==> config.mk <==
export PLATFORM = ihp-sg13g2
export DESIGN_NAME = bit16_adder
export DESIGN_NICKNAME = d
export VERILOG_FILES = /design/src/rtl/adder_pkg.sv /design/src/rtl/full_adder.sv /design/src/rtl/bit16_adder.sv
export SDC_FILE = /design/constraint.sdc
export NUM_CORES = 1
export LEC_CHECK = 0
export BUFFER_PORTS_ARGS = -buffer_cell sg13g2_buf_2
export CAP_MARGIN = 20
export CORE_UTILIZATION = 45
export DETAILED_ROUTE_END_ITERATION = 12
export PLACE_DENSITY = 0.73
export SLEW_MARGIN = 20
export SYNTH_ARGS = -nofsm -noshare
export SYNTH_HDL_FRONTEND = slang
export SYNTH_SLANG_ARGS = --single-unit
==> constraint.sdc <==
create_clock -name clk -period 3.63 [get_ports clk]
set_input_delay 0.363 -clock clk [delete_from_list [all_inputs] [get_ports clk]]
set_output_delay 0.363 -clock clk [all_outputs]
set_load 0.005 [all_outputs]
==> src/rtl/adder_pkg.sv <==
// Shared constants and types for the adder library.
package adder_pkg;

    localparam int unsigned ADDER_WIDTH = 16;

    localparam logic [ADDER_WIDTH:1] SUM_RST = '0;

    typedef struct packed {
        logic                   cout;
        logic [ADDER_WIDTH:1]   sum;
    } add_result_t;

endpackage

==> src/rtl/full_adder.sv <==
// One-bit combinational full adder; the ripple stage of bit16_adder.
module full_adder (
    input  logic a,
    input  logic b,
    input  logic cin,
    output logic sum,
    output logic cout
);

    always_comb begin
        sum  = a ^ b ^ cin;
        cout = (a & b) | (a & cin) | (b & cin);
    end

endmodule

==> src/rtl/bit16_adder.sv <==
// Registered 16-bit ripple-carry adder: {cout, sum} = a + b + cin, one cycle latency.
module bit16_adder
    import adder_pkg::*;
(
    input  logic                   clk,
    input  logic                   rst_n,
    input  logic [ADDER_WIDTH:1]   a,
    input  logic [ADDER_WIDTH:1]   b,
    input  logic                   cin,
    output logic [ADDER_WIDTH:1]   sum,
    output logic                   cout
);

    logic [ADDER_WIDTH:0] carry;
    logic [ADDER_WIDTH:1] sum_comb;
    add_result_t          res_d;
    logic [ADDER_WIDTH:1] sum_q;
    logic                 cout_q;

    assign carry[0] = cin;

    // carry[i] is the carry out of stage i; bit numbering starts at 1.
    for (genvar i = 1; i <= ADDER_WIDTH; i++) begin : g_fa
        full_adder u_fa (
            .a    (a[i]),
            .b    (b[i]),
            .cin  (carry[i-1]),
            .sum  (sum_comb[i]),
            .cout (carry[i])
        );
    end

    always_comb begin
        res_d.sum  = sum_comb;
        res_d.cout = carry[ADDER_WIDTH];
    end

    always_ff @(posedge clk or negedge rst_n) begin
        if (!rst_n) begin
            sum_q  <= SUM_RST;
            cout_q <= 1'b0;
        end else begin
            sum_q  <= res_d.sum;
            cout_q <= res_d.cout;
        end
    end

    assign sum  = sum_q;
    assign cout = cout_q;

endmodule

# Yosys cells after proc, flatten, opt, wreduce, memory -nomap -nowiden
# Index checks and enable logic that the tools add are counted.
# op_classes
n_addsub	0
n_mul	0
n_div	0
n_lt_le_gt_ge	0
eq_ne	0
shift	0
muxes	0
bitwise	112
n_reduce_logical	0
# op_table
op	n
$and A1 B1 Y1	48
$or A1 B1 Y1	32
$xor A1 B1 Y1	32
# word_totals
register_bits	17
latchBits	0
ramBits	0
romBits	0
input_bits	35
out_inout_bits	17
wordCells	114
mem_count	0

# Longest topological paths before layout
# Gate-level depths: netlist of run 1.
# logic_depth
depth_word	48
mapped_depth	11
ltp_nobuf	10

# Cells and area by module
# Synthesis of run 1 repeated with hierarchy kept, for this count alone.
# hier_totals
hier_cells	97
hier_area_um2	1674.7
# modules_own_cells
module	n_inst	cells_per_inst	area_per_inst_um2	seq_area_each_um2
full_adder	16	5	52.6	0.0
bit16_adder	1	17	832.8	832.8

# Worst setup path before layout of run 1
# No wires, ideal clock.
# synth_timing
kind	in2reg
start	input b[1] (netlist name)
end	register sum_q, in the netlist sum[16]
setup_ns	0.123
arrival_ns	1.768
t_required_ns	3.507
path_slack_ns	1.739
cell_stages	11
path_buffers	1
path_cell_list	o21ai_1 > nand2_1 > a221oi_1 > a21o_1 > nor3_1 > nor4_2 > a221oi_1 > buf_4 > nor4_1 > or4_1 > nor4_2
# synth_between
elab_chain_cells	46
word_cells_on_any_way	61
cone_classes	bitwise: 61
# synth_lines
element	line_no	text
from (decl)	bit16_adder.sv:8	input logic [ADDER_WIDTH:1] b,
$and A1 B1 Y1	full_adder.sv:12	cout = (a & b) | (a & cin) | (b & cin);
$or A1 B1 Y1	full_adder.sv:12	
$or A1 B1 Y1 (*)	full_adder.sv:12	
$and A1 B1 Y1	full_adder.sv:12	
$or A1 B1 Y1	full_adder.sv:12	
$or A1 B1 Y1 (*)	full_adder.sv:12	
$and A1 B1 Y1	full_adder.sv:12	
$or A1 B1 Y1	full_adder.sv:12	
(+31 left out)	n/a	
$and A1 B1 Y1	full_adder.sv:12	
$or A1 B1 Y1	full_adder.sv:12	
$or A1 B1 Y1 (*)	full_adder.sv:12	
$and A1 B1 Y1	full_adder.sv:12	
$or A1 B1 Y1	full_adder.sv:12	
$or A1 B1 Y1 (*)	full_adder.sv:12	
$xor A1 B1 Y1 (*)	full_adder.sv:11	sum = a ^ b ^ cin;
via g_fa[16].u_fa.sum	full_adder.sv:6	output logic sum,
to (signal assigned)	bit16_adder.sv:43	sum_q <= res_d.sum;
to (decl)	bit16_adder.sv:17	logic [ADDER_WIDTH:1] sum_q;
# Mark *: on every way through the listed nets, which the timed path passes. The rest lies on a longest branch.

# Final worst setup path of run 1
# Ends and elaborated chain as after synthesis.

==> results of run 1 <==
## routing by layer
metal | vias up | part of all wire (%) | GRT usage, %
Metal1 | 696 | - | -
Metal2 | 556 | 58 | 16.7
Metal3 | 22 | 40 | 8.31
Metal4 | 0 | 1.6 | 0
Metal5 | - | 0 | 0
## sequential cells by signal, summed over array words and instances, names as in the netlist
register and cells:
cout 1, sum 16
## synthesized netlist by cell type
master     n
nor4_1     6
a21o_1     5
dfrbpq_1  17
buf_1      5
o21ai_1   13
nand3_1    5
or3_1      2
a21oi_1    7
or2_1      5
a221oi_1   5
nand2_1   14
nand2b_1   3
nand4_1    3
nor3_1     4
and2_1     3
inv_1      6
nor4_2     2
or4_1      1
nor2_2     1
xnor2_1   23
nor2_1    19
xor2_1     8
a22oi_1    4
buf_4      1
## kinds of logic after synthesis
logic type	after synthesis
xor+xnor	31
buf+inv	12
simple gates	68
compound gates	34
flops	17
## final timing paths
| kind | from | to | slack [ns] | cells after the start |
|---|---|---|---|---|
| min in group asynchronous | rst_n | sum[5]$_DFF_PN0_ | 0.37 | 1 |
| setup / recovery | b[1] | sum[16]$_DFF_PN0_ | 1.53 | 11 |
| max in group asynchronous | rst_n | sum[1]$_DFF_PN0_ | 2.97 | 2 |
| hold / removal | a[1] | sum[1]$_DFF_PN0_ | 0.36 | 2 |
## layout by cell type (no fill, tap or decap), types with 5 or more instances in the layout
cell type,n
inv_1,9
nor4_1,6
nand2_1,14
buf_2,51
a221oi_1,5
buf_4,5
xnor2_1,23
nand3_1,5
nor2_1,19
buf_1,7
o21ai_1,13
xor2_1,8
a21o_1,5
or2_1,5
a21oi_1,7
dfrbpq_1,17
## final cells by class
class,instances,area share (%)
Multi-Input combinational cell,133,49.2
Sequential cell,17,28.8
Timing Repair Buffer,58,17.8
Clock buffer,5,2.51
Inverter,6,1.13
Clock inverter,3,0.565
## per-stage QoR
step / hold slack (ns) / instance area [um^2] / cells / setup WS (ns) / power [mW]
after floorplan: 0.447 / 2340 / 162 / 1.74 / 0.373
after global placement: 0.532 / 2800 / 214 / 1.47 / 0.432
after detailed placement: 0.551 / 2800 / 214 / 1.34 / 0.437
after CTS: 0.358 / 2890 / 222 / 1.52 / 0.536
after global routing: 0.361 / 2890 / 222 / 1.36 / 0.560
final: 0.357 / 2890 / 222 / 1.53 / 0.532
## power breakdown
part	switching, mW	internal (mW)	total (mW)
Combinational	0.0635	0.0642	0.128
Clock	0.0466	0.0530	0.0997
Sequential	0.00626	0.298	0.305
Total	0.116	0.416	0.532
==> metrics.txt, run 1 <==
Syn. warnings=1; Post-CTS Repair Setup Buffers=0; CP max FO=7; post-synthesis cell area=~0.0023 mm^2; main combinational cell family by area after synthesis=simple AND/OR/NAND/NOR gates; share of the synthesized area in the top cell type=35.6%; VDD IR max=0.00207 V; Slew headroom=82.5%; status=finished, final reports clean; # H-tree levels=2; Metal4 wire length=around 75 um; drt pass-1 iters=4; initial antenna violation count=0; Initial Utilization=about half; drt initial violations=67; first-pass GRT wire length=about 7500 um; multiplexer share of the synthesized area=0%; delay of the slowest critical-path stage=roughly 0.38 ns; measured slew at the worst slew-check pin=0.439 ns; overall die height=between 100 and 150 um; fin nets=256; library cells used by synthesis=24; antenna-violating nets left=0; Seq cells post-synth=17; WL final=between 4000 and 5000 um; I/O Pins=between 50 and 60; Synth area leaders=dfrbpq_1 36%, xnor2_1 14%, nor2_1 5.9%; n_taps=0; post-cts gate resize count=0; crit-path cells=buf_2 -> o21ai_1 -> nand2_1 -> a221oi_1 -> a21o_1 -> nor3_1 -> nor4_2 -> a221oi_1 -> nor4_1 -> or4_1 -> nor4_2; hold buffer count at CTS=0; post-synthesis sequential area ratio=between 30% and 40%; Reg area=between 800 and 900 um^2; post-synthesis simple-gate area fraction=about a quarter; Sink Count=17; startpoint types=primary input; Max-Cap Viols=0; GPL Wtd Cong=about 0.5; setup repair after global routing missed its margin=no; DR DRC count=0; CP Class=primary input to register; post-DP HPWL=around 4000 um; Final Setup Violations=0; Core Region=0.00487 mm^2; pin count of the biggest net entering global routing=9; Fin. Hold Viols=0; clk buf depth=2; max-fanout violation count=0; width of the die=around 110 um; worst path arrival time=roughly 2.2 ns; Static Leak=138 nW; utilization after layout=59.4%; detailed-routing wirelength on Metal2=2770 um; fin crit share=57.8%; layout filler cell count=~280; Inserted Diodes=0; total grt overflow=0; Setup Total Neg Slack=0 ns; Hold Path Class=primary input to register; area leader, netlist=dfrbpq_1; Metal3 wire length=around 1900 um; CTS Root Cell=buf_4; Synth Area per Inst=14.4 um^2; wire per inst=about 21 um; Pins Over Slew Limit=0; I/O Buffers=51; Worst EP required=about 3.7 ns; CTS tree=built; multi-input logic area=approximately 0.0014 mm^2; CP Capture Type=register; post-synthesis xor/xnor area fraction=approximately a fifth; layout cell share with drive strength beyond 1=around a quarter; synthesized net count=197; row count=18; PwrDens=184 mW/mm^2; CP max-delay cell=a221oi_1; Num CTS Buffers=5; all-layer global routing usage=~6.0%; die area=about 0.011 mm^2; Reg clk slew, reported paths=about 0.040 ns; CP delay by family, top=compound AO/OA/AOI/OAI gates; fmax=about 0.48 GHz; final worst path period need=approximately 2.1 ns; Layout area overhead=23.6%; CP bufs+invs=1; vias post-DR=1274; Mapped Cells=162; vias in the first global route=approximately 1300; compound-cell area share of the yosys netlist=between 10% and 20%; via/cell ratio=between 5 and 6
No activity file was read; power rests on OpenSTA's default activity.
==> run 2: changes to the inputs <==
PLACE_DENSITY = 0.76   (was 0.73)
clock period = 1.7 ns   (was 3.63 ns; I/O delays follow)
==> metrics.txt, run 2 (synthesis gave the netlist of run 1 again) <==
status=finished, final reports clean; fmax=around 0.63 GHz; multi-input logic area=0.00143 mm^2 (+0.51%); Num CTS Buffers=5 (unchanged); clk buf depth=2 (unchanged); via/cell ratio=5.69 (-0.84%); most common cell after layout, fill and taps aside=buf_2; detailed-routing wirelength on Metal2=2760 um (-0.58%); Initial Utilization=48.1% (unchanged); I/O Pins=52 (unchanged); Flop pwr share=56.2% (-1.1 points); vias post-DR=1360 (+6.8%); drt initial violations=76 (+13%); post-DP HPWL=4230 um (+5.5%); Reg clk slew, reported paths=0.04 ns (about the same); Layout area overhead=29.5%; switch share=22.1% (+0.27 points); Pins Over Slew Limit=0 (unchanged); fin nets=273 (+6.6%); Setup Total Neg Slack=0 ns (unchanged); Clock Power Share=18.5% (-0.2 points); worst path arrival time=1.67 ns (-0.50 ns); Sink Count=17 (unchanged); DR DRC count=0 (unchanged); Final Setup Violations=0 (unchanged); Inserted Diodes=0 (unchanged); all-layer global routing usage=6.53% (+0.54 points); CP Capture Type=register; initial antenna violation count=0 (unchanged); PwrDens=381 mW/mm^2 (+110%); die area=0.0115 mm^2 (unchanged); pre-CTS WS=-0.0716 ns (-1.42 ns); final worst path period need=around 1.6 ns; drt pass-1 iters=4 (unchanged); Slew headroom=86.6% (+4.1 points); final std cells w/o fill=239 (+7.7%); Hold Path Class=primary input to register; n_taps=0 (unchanged); Gate power share=25.3% (+1.3 points); Static Leak=129 nW (-6.1%); Fin. Hold Viols=0 (unchanged); CTS tree=built; Metal4 wire length=267 um (+260%); GPL Wtd Cong=0.511 (-0.12%); CTS Root Cell=buf_4; Max-Cap Viols=0 (unchanged); width of the die=107 um (unchanged); antenna-violating nets left=0 (unchanged); max-fanout violation count=0 (unchanged); overall die height=107 um (unchanged); startpoint types=primary input; Post-DP Area=0.00291 mm^2 (+3.7%); VDD IR max=0.00280 V (+36%); CP Class=primary input to register; utilization after layout=62.3% (+2.9 points); Core Region=0.00487 mm^2 (unchanged); Cell Int Power=0.898 mW (+120%); row count=18 (unchanged); WL final=5060 um (+5.9%); pin count of the biggest net entering global routing=9 (unchanged); # H-tree levels=2 (unchanged); layout filler cell count=273 (-3.2%); wire per inst=21.2 um (-1.6%); power after layout=1.15 mW (+120%); I/O Buffers=51 (unchanged); layout cell share with drive strength beyond 1=25.9% (-0.64 points); first-pass GRT wire length=8140 um (+9.0%); worst hold slack=0.147 ns (-0.210 ns); Finished Cell Area=0.00303 mm^2 (+4.8%); vias in the first global route=1352 (+5.5%); placed cell count=227 (+6.1%); Psw=0.255 mW (+120%); most frequent cells in the layout=52 x buf_2, 23 x xnor2_1, 22 x buf_1, 19 x nor2_1, 17 x dfrbpq_1; Reg area=833 um^2 (unchanged); max reg flops=16 (unchanged); measured slew at the worst slew-check pin=0.335 ns (-0.103 ns); fin crit share=a little over nine tenths; Metal3 wire length=2030 um (+5.5%); total grt overflow=0 (unchanged); worst setup margin=0.102 ns (-1.43 ns); CP max FO=7 (unchanged); Worst EP required=1.77 ns (-1.93 ns)
-- run 2: layout make-up --
type	instances	area share, %
clock buffer	5	2.39
clock inverter	3	0.539
sequential	17	27.5
inverter	6	1.08
multi-input combinational	133	47.2
timing repair buffer	75	21.3
-- run 2: power by group through the flow --
stage | registers (mW) | logic (mW) | clock network, mW
3_5_place_dp | 0.654 | 0.291 | 0
6_report | 0.648 | 0.292 | 0.214
5_1_grt | 0.652 | 0.325 | 0.242
3_3_place_gp | 0.654 | 0.278 | 0
2_1_floorplan | 0.658 | 0.139 | 0
4_1_cts | 0.649 | 0.292 | 0.222
-- run 2: path summary, 6_finish.rpt --
check	start	endpoint	slack, ns	depth (start not counted)
worst max-delay path	cin	sum[15]$_DFF_PN0_	0.10	12
worst min-delay path	a[1]	sum[1]$_DFF_PN0_	0.15	2
max in group asynchronous	rst_n	cout$_DFF_PN0_	1.25	2
min in group asynchronous	rst_n	sum[3]$_DFF_PN0_	0.16	1
-- run 2: timing repair --
item / 4_1_cts / 5_1_grt
setup buffers: 0 / 4
hold buffers: 0 / 0
gates resized for setup: 0 / 1
endpoints found under the setup margin: 0 / 2
-- run 2: critical path, cell delays in order --
cell      delay, ns
buf_2          0.07
o21ai_1        0.17
nand2_1        0.09
a221oi_1       0.24
a21o_1         0.20
nor3_2         0.06
nor4_2         0.15
a221oi_1       0.07
buf_4          0.12
nor3_1         0.13
o21ai_1        0.11
xnor2_1        0.10
-- run 2: layer usage --
layer | share of wire, % | up-vias | GRT usage, %
Metal3 | 40 | 41 | 9.06
Metal2 | 55 | 589 | 18.0
Metal5 | 0 | - | 0
Metal4 | 5.3 | 0 | 0.171
Metal1 | - | 730 | -
==> run 3: changes to the inputs <==
CORE_UTILIZATION = 46   (was 45)
PLACE_DENSITY = 0.78   (was 0.76)
==> metrics.txt, run 3 (synthesis gave the netlist of run 1 again) <==
CP max-delay cell=or4_1; Pins Over Slew Limit=0 (unchanged); CP Class=primary input to register; setup repair after global routing missed its margin=no; Slew headroom=87.4% (+0.76 points); status=finished, final reports clean; PwrDens=385 mW/mm^2 (+1.2%); crit-path cells=buf_2 -> nand2_1 -> o21ai_1 -> a221oi_1 -> a21o_1 -> nor3_1 -> nor4_2 -> a221oi_1 -> buf_2 -> nor4_1 -> or4_1 -> nor4_2; antenna-violating nets left=0 (unchanged); total grt overflow=0 (unchanged); Final Setup Violations=0 (unchanged); Initial Utilization=48.4% (+0.32 points); layout cell share with drive strength beyond 1=26.2% (+0.24 points); startpoint types=primary input; CP Capture Type=register; Inserted Diodes=0 (unchanged); # H-tree levels=2 (unchanged); drt pass-1 iters=4 (unchanged); Reg clk slew, reported paths=0.04 ns (about the same); Layout area overhead=27.1%; all-layer global routing usage=5.83% (-0.70 points); worst hold slack=0.162 ns (+0.0146 ns); n_taps=0 (unchanged); I/O Pins=52 (unchanged); CP delay by family, top=simple AND/OR/NAND/NOR gates; WL final=4640 um (-8.2%); pin count of the biggest net entering global routing=9 (unchanged); fin crit share=92.4% (-1.5 points); worst path arrival time=1.62 ns (-0.05 ns); CTS tree=built; GPL Wtd Cong=0.512 (+0.29%); Metal3 wire length=1780 um (-12%); clk buf depth=2 (unchanged); Core Region=0.00483 mm^2 (-0.67%); layout filler cell count=277 (+1.5%); initial antenna violation count=0 (unchanged); die area=0.0113 mm^2 (-1.5%); overall die height=106 um (-0.74%); drt initial violations=64 (-16%); placed cell count=223 (-1.8%); VDD IR max=0.00277 V (-0.96%); detailed-routing wirelength on Metal2=2800 um (+1.5%); first-pass GRT wire length=7280 um (-11%); wire per inst=19.9 um (-5.9%); worst setup margin=0.128 ns (+0.0263 ns); Setup Total Neg Slack=0 ns (unchanged); Static Leak=130 nW (+0.51%); DR DRC count=0 (unchanged); Max-Cap Viols=0 (unchanged); multi-input logic area=0.00142 mm^2 (-0.51%); post-cts gate resize count=0 (unchanged); Worst EP required=1.75 ns (-0.02 ns); most common cell after layout, fill and taps aside=buf_2; Metal4 wire length=59 um (-78%); row count=18 (unchanged); max-fanout violation count=0 (unchanged); CP max FO=7 (unchanged); max reg flops=16 (unchanged); Hold Path Class=primary input to register; Reg area=833 um^2 (unchanged); vias post-DR=1265 (-7.0%); most frequent cells in the layout=53 x buf_2, 23 x xnor2_1, 19 x nor2_1, 17 x dfrbpq_1, 16 x buf_1; fmax=0.636 GHz (+1.7%); vias in the first global route=1238 (-8.4%); I/O Buffers=51 (unchanged); origin of the worst min-delay path=a[1]; CTS Root Cell=buf_4; Sink Count=17 (unchanged); final worst path period need=1.57 ns (-0.0263 ns); fin nets=267 (-2.2%); pre-CTS WS=-0.0473 ns (+0.0244 ns); Num CTS Buffers=5 (unchanged); width of the die=106 um (-0.74%); final std cells w/o fill=233 (-2.5%); Worst Setup SP=b[5]; delay of the slowest critical-path stage=0.23 ns (about the same); CP bufs+invs=2 (unchanged); measured slew at the worst slew-check pin=0.316 ns (-0.0191 ns); post-DP HPWL=3950 um (-6.8%); via/cell ratio=5.43 (-4.6%); Post-CTS Repair Setup Buffers=0 (unchanged); hold buffer count at CTS=0 (unchanged); Fin. Hold Viols=0 (unchanged)
==> run 3: path summary, 6_finish.rpt <==
path	to	slack [ns]	cells past startpoint
setup / recovery	sum[16]$_DFF_PN0_	0.13	12
max in group asynchronous	sum[5]$_DFF_PN0_	1.25	2
min in group asynchronous	sum[6]$_DFF_PN0_	0.17	1
hold / removal	sum[1]$_DFF_PN0_	0.16	2
==> run 3: final cells by class <==
type	instances	share of cell area, %
multi-input combinational	133	47.9
sequential	17	28.0
timing repair buffer	69	20.1
clock buffer	5	2.44
inverter	6	1.10
clock inverter	3	0.549
==> run 3: power breakdown <==
part	internal [mW]	switching [mW]	total (mW)
logic	0.145	0.138	0.283
registers	0.637	0.0136	0.651
clock network	0.113	0.0981	0.211
total	0.895	0.250	1.15
==> run 3: metrics by stage <==
| step | util (%) | area, um^2 | power (mW) |
|---|---|---|---|
| after global placement | 59.4 | 2870 | 0.932 |
| after detailed placement | 59.4 | 2870 | 0.940 |
| after CTS | 61.2 | 2960 | 1.15 |
| final | 61.6 | 2980 | 1.15 |
| after floorplan | - | 2340 | 0.797 |
| after global routing | 61.6 | 2980 | 1.20 |
==> run 3: routing by layer <==
metal / vias to the layer above / track usage [%] / share of wire [%]
Metal2: 531 / 16.4 / 60
Metal1: 720 / - / -
Metal3: 14 / 7.98 / 38
Metal4: 0 / 0 / 1.3
Metal5: - / 0 / 0
